==> src/rtl/reward_placement_manager.sv <==
// Places generator reward requests on free tile-map cells, publishes them to the renderer,
// detects player pickup and runs one effect timer per reward type.
module reward_placement_manager #(
  parameter int GRID_W       = 20,
  parameter int GRID_H       = 15,
  parameter int MAX_TRIES    = 8,
  parameter int EFFECT_TICKS = 40
) (
  input  logic       clk,
  input  logic       rst,
  input  logic       tick_4hz,
  input  logic       set_require,
  input  logic [2:0] reward_type,
  input  logic [4:0] random_xpos,
  input  logic [4:0] random_ypos,
  input  logic [4:0] player_xpos,
  input  logic [4:0] player_ypos,
  output logic [8:0] map_rd_addr,
  input  logic       map_rd_data,
  output logic       set_finish,
  output logic       reward_valid,
  output logic [4:0] reward_x,
  output logic [4:0] reward_y,
  output logic [2:0] reward_kind,
  output logic       pickup_pulse,
  output logic [2:0] pickup_type,
  output logic [3:0] effect_active
);

  localparam int TRY_W = $clog2(MAX_TRIES + 1);

  if (GRID_W * GRID_H > 512) begin : g_grid_check
    $error("grid does not fit the 9-bit map address");
  end

  typedef enum logic [2:0] {IDLE, PROBE, CHECK, PLACED, DONE} state_t;

  state_t           state;
  logic [4:0]       req_x;
  logic [4:0]       req_y;
  logic [2:0]       req_kind;
  logic [TRY_W-1:0] tries;
  logic [5:0]       timer [4];
  logic [3:0]       reload;
  logic             player_hit;
  logic             type_ok;

  function automatic logic [5:0] sat_dec(input logic [5:0] t);
    return (t == 6'd0) ? 6'd0 : t - 6'd1;
  endfunction

  assign player_hit = (player_xpos == reward_x) && (player_ypos == reward_y);
  assign type_ok    = (reward_type >= 3'd1) && (reward_type <= 3'd4);

  always_comb begin
    reload = 4'b0000;
    if (state == PLACED && player_hit) begin
      case (reward_kind)
        3'd1:    reload = 4'b0001;
        3'd2:    reload = 4'b0010;
        3'd3:    reload = 4'b0100;
        3'd4:    reload = 4'b1000;
        default: reload = 4'b0000;
      endcase
    end
  end

  always_ff @(posedge clk) begin
    if (rst) begin
      state        <= IDLE;
      req_x        <= '0;
      req_y        <= '0;
      req_kind     <= '0;
      tries        <= '0;
      map_rd_addr  <= '0;
      set_finish   <= 1'b0;
      reward_valid <= 1'b0;
      reward_x     <= '0;
      reward_y     <= '0;
      reward_kind  <= '0;
      pickup_pulse <= 1'b0;
      pickup_type  <= '0;
    end else begin
      pickup_pulse <= 1'b0;
      case (state)
        IDLE: begin
          if (set_require) begin
            if (type_ok) begin
              req_x    <= random_xpos;
              req_y    <= random_ypos;
              req_kind <= reward_type;
              tries    <= '0;
              state    <= PROBE;
            end else begin
              set_finish <= 1'b1;
              state      <= DONE;
            end
          end
        end
        PROBE: begin
          if (!set_require) begin
            state <= IDLE;
          end else begin
            map_rd_addr <= 9'(32'(req_y) * GRID_W + 32'(req_x));
            state       <= CHECK;
          end
        end
        CHECK: begin
          if (!set_require) begin
            state <= IDLE;
          end else if (!map_rd_data) begin
            reward_valid <= 1'b1;
            reward_x     <= req_x;
            reward_y     <= req_y;
            reward_kind  <= req_kind;
            state        <= PLACED;
          end else begin
            // Blocked cell: slide right along the row, wrapping to column 0
            req_x <= (req_x == 5'(GRID_W - 1)) ? 5'd0 : req_x + 5'd1;
            tries <= tries + TRY_W'(1);
            if (32'(tries) + 1 == MAX_TRIES) begin
              set_finish <= 1'b1;
              state      <= DONE;
            end else begin
              state <= PROBE;
            end
          end
        end
        PLACED: begin
          // Pickup takes priority over a simultaneous upstream timeout
          if (player_hit) begin
            pickup_pulse <= 1'b1;
            pickup_type  <= reward_kind;
            reward_valid <= 1'b0;
            set_finish   <= 1'b1;
            state        <= DONE;
          end else if (!set_require) begin
            reward_valid <= 1'b0;
            state        <= IDLE;
          end
        end
        DONE: begin
          if (!set_require) begin
            set_finish <= 1'b0;
            state      <= IDLE;
          end
        end
        default: state <= IDLE;
      endcase
    end
  end

  always_ff @(posedge clk) begin
    for (int k = 0; k < 4; k++) begin
      if (rst) begin
        timer[k] <= 6'd0;
      end else if (reload[k]) begin
        timer[k] <= 6'(EFFECT_TICKS);
      end else if (tick_4hz) begin
        timer[k] <= sat_dec(timer[k]);
      end
    end
  end

  always_comb begin
    for (int k = 0; k < 4; k++) begin
      effect_active[k] = (timer[k] != 6'd0);
    end
  end

endmodule

==> config.mk <==
export PLATFORM = ihp-sg13g2
export DESIGN_NAME = reward_placement_manager
export DESIGN_NICKNAME = d
export VERILOG_FILES = /design/src/rtl/reward_placement_manager.sv
export SDC_FILE = /design/constraint.sdc
export NUM_CORES = 1
export LEC_CHECK = 0
export BUFFER_PORTS_ARGS = -buffer_cell sg13g2_buf_2
export CORE_UTILIZATION = 50
export DETAILED_ROUTE_END_ITERATION = 16
export HOLD_SLACK_MARGIN = 0.06
export MAX_ROUTING_LAYER = Metal4
export PLACE_DENSITY_LB_ADDON = 0.12
export SLEW_MARGIN = 20
export SYNTH_ARGS = -nofsm -noshare
export SYNTH_HDL_FRONTEND = slang
export SYNTH_SLANG_ARGS = --single-unit
==> constraint.sdc <==
create_clock -name clk -period 1.68 [get_ports clk]
set_input_delay 0.336 -clock clk [delete_from_list [all_inputs] [get_ports clk]]
set_output_delay 0.336 -clock clk [all_outputs]
set_load 0.005 [all_outputs]
-- Word-level counts from Yosys, hierarchy flattened
Memory sizes are Yosys's and may differ from the RTL's.
Index checks and enable logic that the tools add are counted.
Widths: inputs -> output; s select.
- input bits: 28
- logic and storage cells: 154
- memories: 1
- output and inout bits: 32
- flip-flop bits (word level): 48
- memory bits (writable): 24
- multipliers: 1
- equal/unequal tests: 22
- magnitude comparators: 2
- add/sub/neg operators: 8
- bitwise gates (word level): 10
- mux-type cells: 74
- reductions and logical operators: 23
- memories (name ; depth ; width ; rd ports ; clocked after Yosys merged registers in ; write ports ; RTL line ; text):
    timer ; 4 ; 6 ; 4 ; 0 ; 4 ; 43 ; logic [5:0] timer [4];
- operators by type and width (kind ; count):
    $mux 6 ; 12
    $mux 1 ; 38
    $mux 5 ; 5
    $logic_not 6->1 ; 4
    $reduce_bool 6->1 ; 4
    $sub 6x1->6 const B ; 4
    $mux 3 ; 7
    $mux 4 ; 5
    $ne 2x2->1 const B ; 9
    $pmux 4 s4 ; 1
    $pmux 3 s5 ; 1
    $eq 3x2->1 const B ; 4
    $eq 5x5->1 ; 2
    $pmux 5 s2 ; 1
    $add 9x5->9 ; 1
    $or 1x1->1 ; 8
    $pmux 4 s2 ; 1
    $reduce_and 8->1 ; 1
    $mul 5x3->7 const B ; 1
    $eq 3x1->1 const B ; 2
    $eq 3x3->1 const B ; 2
    $reduce_and 3->1 ; 2
    $add 4x1->5 const B ; 1
    $add 5x1->5 const B ; 1
    18 further kinds ; 23

-- Logic depth before layout (Yosys ltp)
Gate-level depths: netlist (run 1).
- depth after elaboration: 9
- mapped depth: 9
- mapped depth without buffers: 7

-- Least setup slack after synthesis (run 1)
No wires, ideal clock.
- kind: input port to flip-flop
- from: in player_xpos[2]
- to: mem timer[2][3]
- stages on the path: 8
- data required time: 1553 ps
- arrival time: 1373 ps
- library setup time: 127 ps
- slack: 180 ps
- path buffers: 1
- path through: xnor2_1 -> nand4_1 -> nor4_2 -> nor2b_2 -> and3_1 -> buf_8 -> a21oi_2 -> o21ai_1
- RTL lines (item ; RTL line ; text):
    start: declaration ; 16 ; input logic [4:0] player_xpos,
    end: declaration ; 43 ;

==> impl_metrics.toml, run 1 <==
[drt]
post_drt_via_cell_ratio = 5.521
wl_metal2_microns = 7789
drt-initial-drc-count = 157
metal4_wirelength_microns = 414
wl_metal3_microns = 5594
antenna_left = 0
routed_wl_microns = 13800
drc = 0
vias = 3622
dr.pass1.iters = 4
routedWlPerCell_microns = 21.03

[status]
violations = "max-fanout violations"
status = "finished with violations"

[synth]
synth_area_per_cell_sq_um = 15.08
synthCells = 496
seq_area_frac_synth_pct = 47.16
netlist_area_sq_um = 7479
ys_warn_count = 1
ys_ff_latch = 72
synth_cell_types = 33

[critical_path]
path_class = "flip-flop to output pin"
arrival_ns = 1.18
crit_path_top_delay_cell = "dfrbpq_1"
worst_r2r_path_depth = 7
cp_max_fo = 6
critical_path_depth = 4
end_kind = "output pin"
crit_family = "simple AND/OR/NAND/NOR gates"
critPathLaunchType = "flip-flop"
cp_num_buf_inv = 1
path_cells = "nor3_1, nand2b_1, or3_1, buf_2"
cp.required_ns = 1.34
critical-path-max-stage-delay_ns = 0.22

[layout]
final_core_util_pct = 62.87
finalNetCount = 678
seq_area_sq_um = 3527
multi_input_area_sq_um = 3582
drive_gt1_share_pct = 12.96
final_cells = 656
final.fill_count = 775
antenna_cells = 0
final_cell_mix = "dfrbpq_1 (72), tiehi (72), nand2_1 (71)"
flow.area_growth_from_synthesis_pct = 20.09

[timing]
final-setup-viol-count = 0
finalWorstSetupSlack_ns = 0.1674
hold_ws_ns = 0.2311
drv_fanout = 1
max_freq_ghz = 0.6611
rsz0062_at_grt = "false"
period_needed_ns = 1.513
maxSlewViolCount = 0
final.setup.tns_ns = 0
period_share_pct = 90.04
skew_ns = 0.007032
hold_viol = 0
max_slew_margin_pct = 83.18
worst_pin_slew_ns = 0.4216

[hold_path]
hold_depth = 3
hold_path.class = "input port to flip-flop"

[clock_network]
hold_buffers = 0
numCtsBuffers = 17
cts_root_buf = "buf_4"
cts_tree = "built"
clkTransAtPathRegs_ns = 0.03
cts_resized = 0
cts.sinks = 72
clock_latency_ns = 0.33
htreeDepth = 4
postCtsSetupBuffers = 0
ctsLongestPathBuffers = 2

[grt]
overflow = 0
grt_max_degree = 17
antenna_found_initial = 0
grt_pass1_wl_microns = 22330
grt_usage_pct = 10.79
grt_pass1_vias = 3668

[placed_design]
io_buffers = 59
post-place-cells = 631
gp_congestion = 0.6293
hpwl_microns = 10920
pre_cts_ws_ns = 0.1153

[power]
power_leakage_nw = 370.3
power_density_nw_per_um2 = 432.7
ir_worst_vdd_v = 0.006406

[die]
dieArea_sq_um = 24740
start_util_pct = 52.35
num_io_pins = 60
nWellTaps = 0
die-width_microns = 157.3
core-area_sq_um = 14290
rows = 31
die_height_microns = 157.3

[run]
maxCapViolations = 0
-- state kept, by name, indices dropped and copies added, names as in the netlist, 4 cells and up --
name         cells
map_rd_addr      9
tries            4
reward_y         5
req_y            5
reward_x         5
req_x            5
timer           24
-- cells in the mapped netlist --
master	number	area, sq um
nor2b_1	19	172.4
nor2b_2	2	25.40
nand3_1	12	108.9
nand2_1	71	515.3
and2_1	12	108.9
buf_2	1	9.072
or2_1	4	36.29
and3_1	4	50.80
buf_4	3	43.55
or3_1	5	63.50
a221oi_1	5	72.58
nand4_1	6	65.32
buf_8	1	23.59
mux2_1	12	217.7
o21ai_1	30	272.2
a22oi_1	12	130.2
tiehi	1	7.258
nand2_2	1	10.89
a21oi_2	1	14.52
nand3b_1	6	76.20
xnor2_1	16	232.2
nor4_2	1	21.77
inv_1	14	76.20
dfrbpq_1	72	3527
nand2b_1	15	136.1
buf_1	29	210.5
nor3_1	20	181.4
a21o_1	8	101.6
a21oi_1	53	480.8
nor2_1	52	377.4
nor4_1	2	21.77
nand2b_2	1	14.52
xor2_1	5	72.58
-- logic make-up after synthesis --
kind of cell              count (synthesis)  share of synthesized area [%]
xor gates and xnor gates                 21                          4.076
and+or+nand+nor                         233                          26.57
AOI/OAI and AO/OA                       109                          14.33
buffers and inverters                    48                          4.852
other                                     1                        0.09705
DFF                                      72                          47.16
muxes                                    12                          2.911
-- power by group --
part           switching (W)  total (W)  internal, W
sequential         0.0000287    0.00240      0.00237
combinational       0.000161   0.000287     0.000126
clock               0.000472    0.00120     0.000730
-- final timing paths --
kind | slack [ns] | from | to
worst max-delay path | 0.17 | timer[0][0] | effect_active[0]
worst min-delay path | 0.23 | tick_4hz | timer[1][0]
worst max register to register | 0.30 | reward_x[0] | timer[2][3]
worst min register to register | 0.30 | map_rd_addr[3] | map_rd_addr[3]
-- tightest hold or removal path: cells and delay by family --
kind | cells | cell delay [ns]
simple gates | 1 | 0.05
compound gates | 1 | 0.05
buf+inv | 1 | 0.08
-- layer usage --
metal	GRT usage (%)	vias to the layer above	share of wire, %
Metal1	-	1975	-
Metal2	20.66	1576	56
Metal3	11.51	71	41
Metal4	0	0	3.0
Metal5	-	-	0
-- final cells by class --
type                    count  area share, %
tie cells                  72          5.818
clock buffers              17          4.364
inverters                  14         0.8485
flip-flops and latches     72          39.27
repair buffers             98          9.333
multi-input cells         375          39.88
clock inverters             8         0.4848
-- through the flow --
step	cell area [sq um]	total power [W]
finish	8981	0.003886
CTS	8981	0.003913
detailed placement	8546	0.002704
floorplan	7994	0.002616
global route	8981	0.004021
global placement	8546	0.002697
Note: power is estimated with default switching activity, not from simulation.
==> run 2: changes to the inputs <==
--- a/config.mk
+++ b/config.mk
@@ -11,6 +11,7 @@
 export HOLD_SLACK_MARGIN = 0.06
 export MAX_ROUTING_LAYER = Metal4
 export PLACE_DENSITY_LB_ADDON = 0.12
+export REMOVE_ABC_BUFFERS = 1
 export SLEW_MARGIN = 20
 export SYNTH_ARGS = -nofsm -noshare
 export SYNTH_HDL_FRONTEND = slang
==> run 2 against run 1 <==
The run still ends with max-fanout violations unresolved. Core utilization decreased by 0.22 points. Setup slack got worse by 0.014 ns. Clock power about the same. Global-route usage up 0.26 points. Largest cell class unchanged. Largest power group unchanged. Highest routed layer unchanged.
==> impl_metrics.toml, run 2 (same netlist as run 1, synthesis figures left out) <==
[die]
die-width_microns = 157.3
dieArea_sq_um = 24740
die_height_microns = 157.3
num_io_pins = 60
core-area_sq_um = 14290
nWellTaps = 0
rows = 31
start_util_pct = 52.35

[grt]
grt_pass1_wl_microns = 22810
grt_pass1_vias = 3841
antenna_found_initial = 0
grt_max_degree = 17
overflow = 0
grt_usage_pct = 11.05

[layout]
final_cell_mix = "dfrbpq_1 (72), tiehi (72), nand2_1 (71)"
antenna_cells = 0
drive_gt1_share_pct = 12.84
finalNetCount = 676
flow.area_growth_from_synthesis_pct = 19.67
final_core_util_pct = 62.65
largest_reg_flops = 24
fin_area_sq_um = 8950
largestRegisters = "timer x24, map_rd_addr x9"
top_register = "timer"
final_cells = 654

[timing]
rsz0062_at_grt = "false"
skew_ns = 0.003273
maxSlewViolCount = 0
max_freq_ghz = 0.6551
final-setup-viol-count = 0
drv_fanout = 1
final.setup.tns_ns = 0
period_needed_ns = 1.527
period_share_pct = 90.87
max_slew_margin_pct = 86.84
worst_pin_slew_ns = 0.3300
hold_viol = 0

[drt]
routedWlPerCell_microns = 21.20
vias = 3650
routed_wl_microns = 13870
post_drt_via_cell_ratio = 5.581
drc = 0
drt-initial-drc-count = 208
antenna_left = 0
dr.pass1.iters = 4

[placed_design]
io_buffers = 59
placed_cell_area_sq_um = 8515
hpwl_microns = 10990
gp_congestion = 0.5999
post-place-cells = 629

[clock_network]
hold_buffers = 0
htreeDepth = 4
cts_resized = 0
postCtsSetupBuffers = 0
cts.sinks = 72
clkTransAtPathRegs_ns = 0.03
ctsLongestPathBuffers = 2
numCtsBuffers = 17
clock_latency_ns = 0.33
cts_root_buf = "buf_4"
cts_tree = "built"

[status]
status = "finished with violations"
violations = "max-fanout violations"

[critical_path]
path_class = "flip-flop to output pin"
arrival_ns = 1.19
path_cells = "nor3_1, nor2b_1, nand2_1, buf_2"
end_kind = "output pin"
cp.required_ns = 1.34
critical-path-max-stage-delay_ns = 0.21
cp_max_fo = 5
critPathLaunchType = "flip-flop"
crit_path_top_delay_cell = "dfrbpq_1"

[run]
maxCapViolations = 0

[power]
ir_worst_vdd_v = 0.009225
power_leakage_nw = 366.6
power_density_nw_per_um2 = 434.0

[hold_path]
hold_path.class = "input port to flip-flop"
-- run 2: through the flow --
step           worst slack (ns)  power (W)  hold slack [ns]
2_1_floorplan            0.2004   0.002592           0.2665
3_3_place_gp             0.1076   0.002695           0.2874
3_5_place_dp            0.06355   0.002701           0.2933
4_1_cts                  0.1585   0.003908           0.2191
5_1_grt                 0.03369   0.004024           0.2343
6_report                 0.1534   0.003884           0.2366
-- run 2: path summary, 6_finish.rpt --
check	start	end	slack [ns]	depth (start not counted)
max	timer[2][0]	effect_active[2]	0.15	4
min	random_xpos[0]	req_x[0]	0.24	3
max reg2reg	reward_x[2]	timer[2][3]	0.18	7
min reg2reg	map_rd_addr[1]	map_rd_addr[1]	0.30	2
-- run 2: cell type report --
cell class	instances	area, sq um
fillers	795	5336
clock buffers	17	391.9
multi-input cells	375	3582
flip-flops and latches	72	3527
clock inverters	8	43.55
repair buffers	96	807.4
inverters	14	76.20
tie cells	72	522.5
-- run 2: critical path: cells and delay by family (launching register included) --
kind          cells  cell delay (ns)
simple gates      3             0.53
flops             1             0.21
buf+inv           1             0.12
-- run 2: per-layer routing --
metal   wire length, microns  share of wire (%)  track usage, %  vias up
Metal3                  5820                 42           12.11       58
Metal2                  7663                 55           20.74     1615
Metal4                   384                2.8               0        0
Metal1                     -                  -               -     1977
Metal5                     0                  0               -        -
-- run 2: report_power, final --
group          switching (W)  internal, W
clock               0.000471     0.000731
combinational       0.000161     0.000125
sequential         0.0000279      0.00237
total               0.000660      0.00322
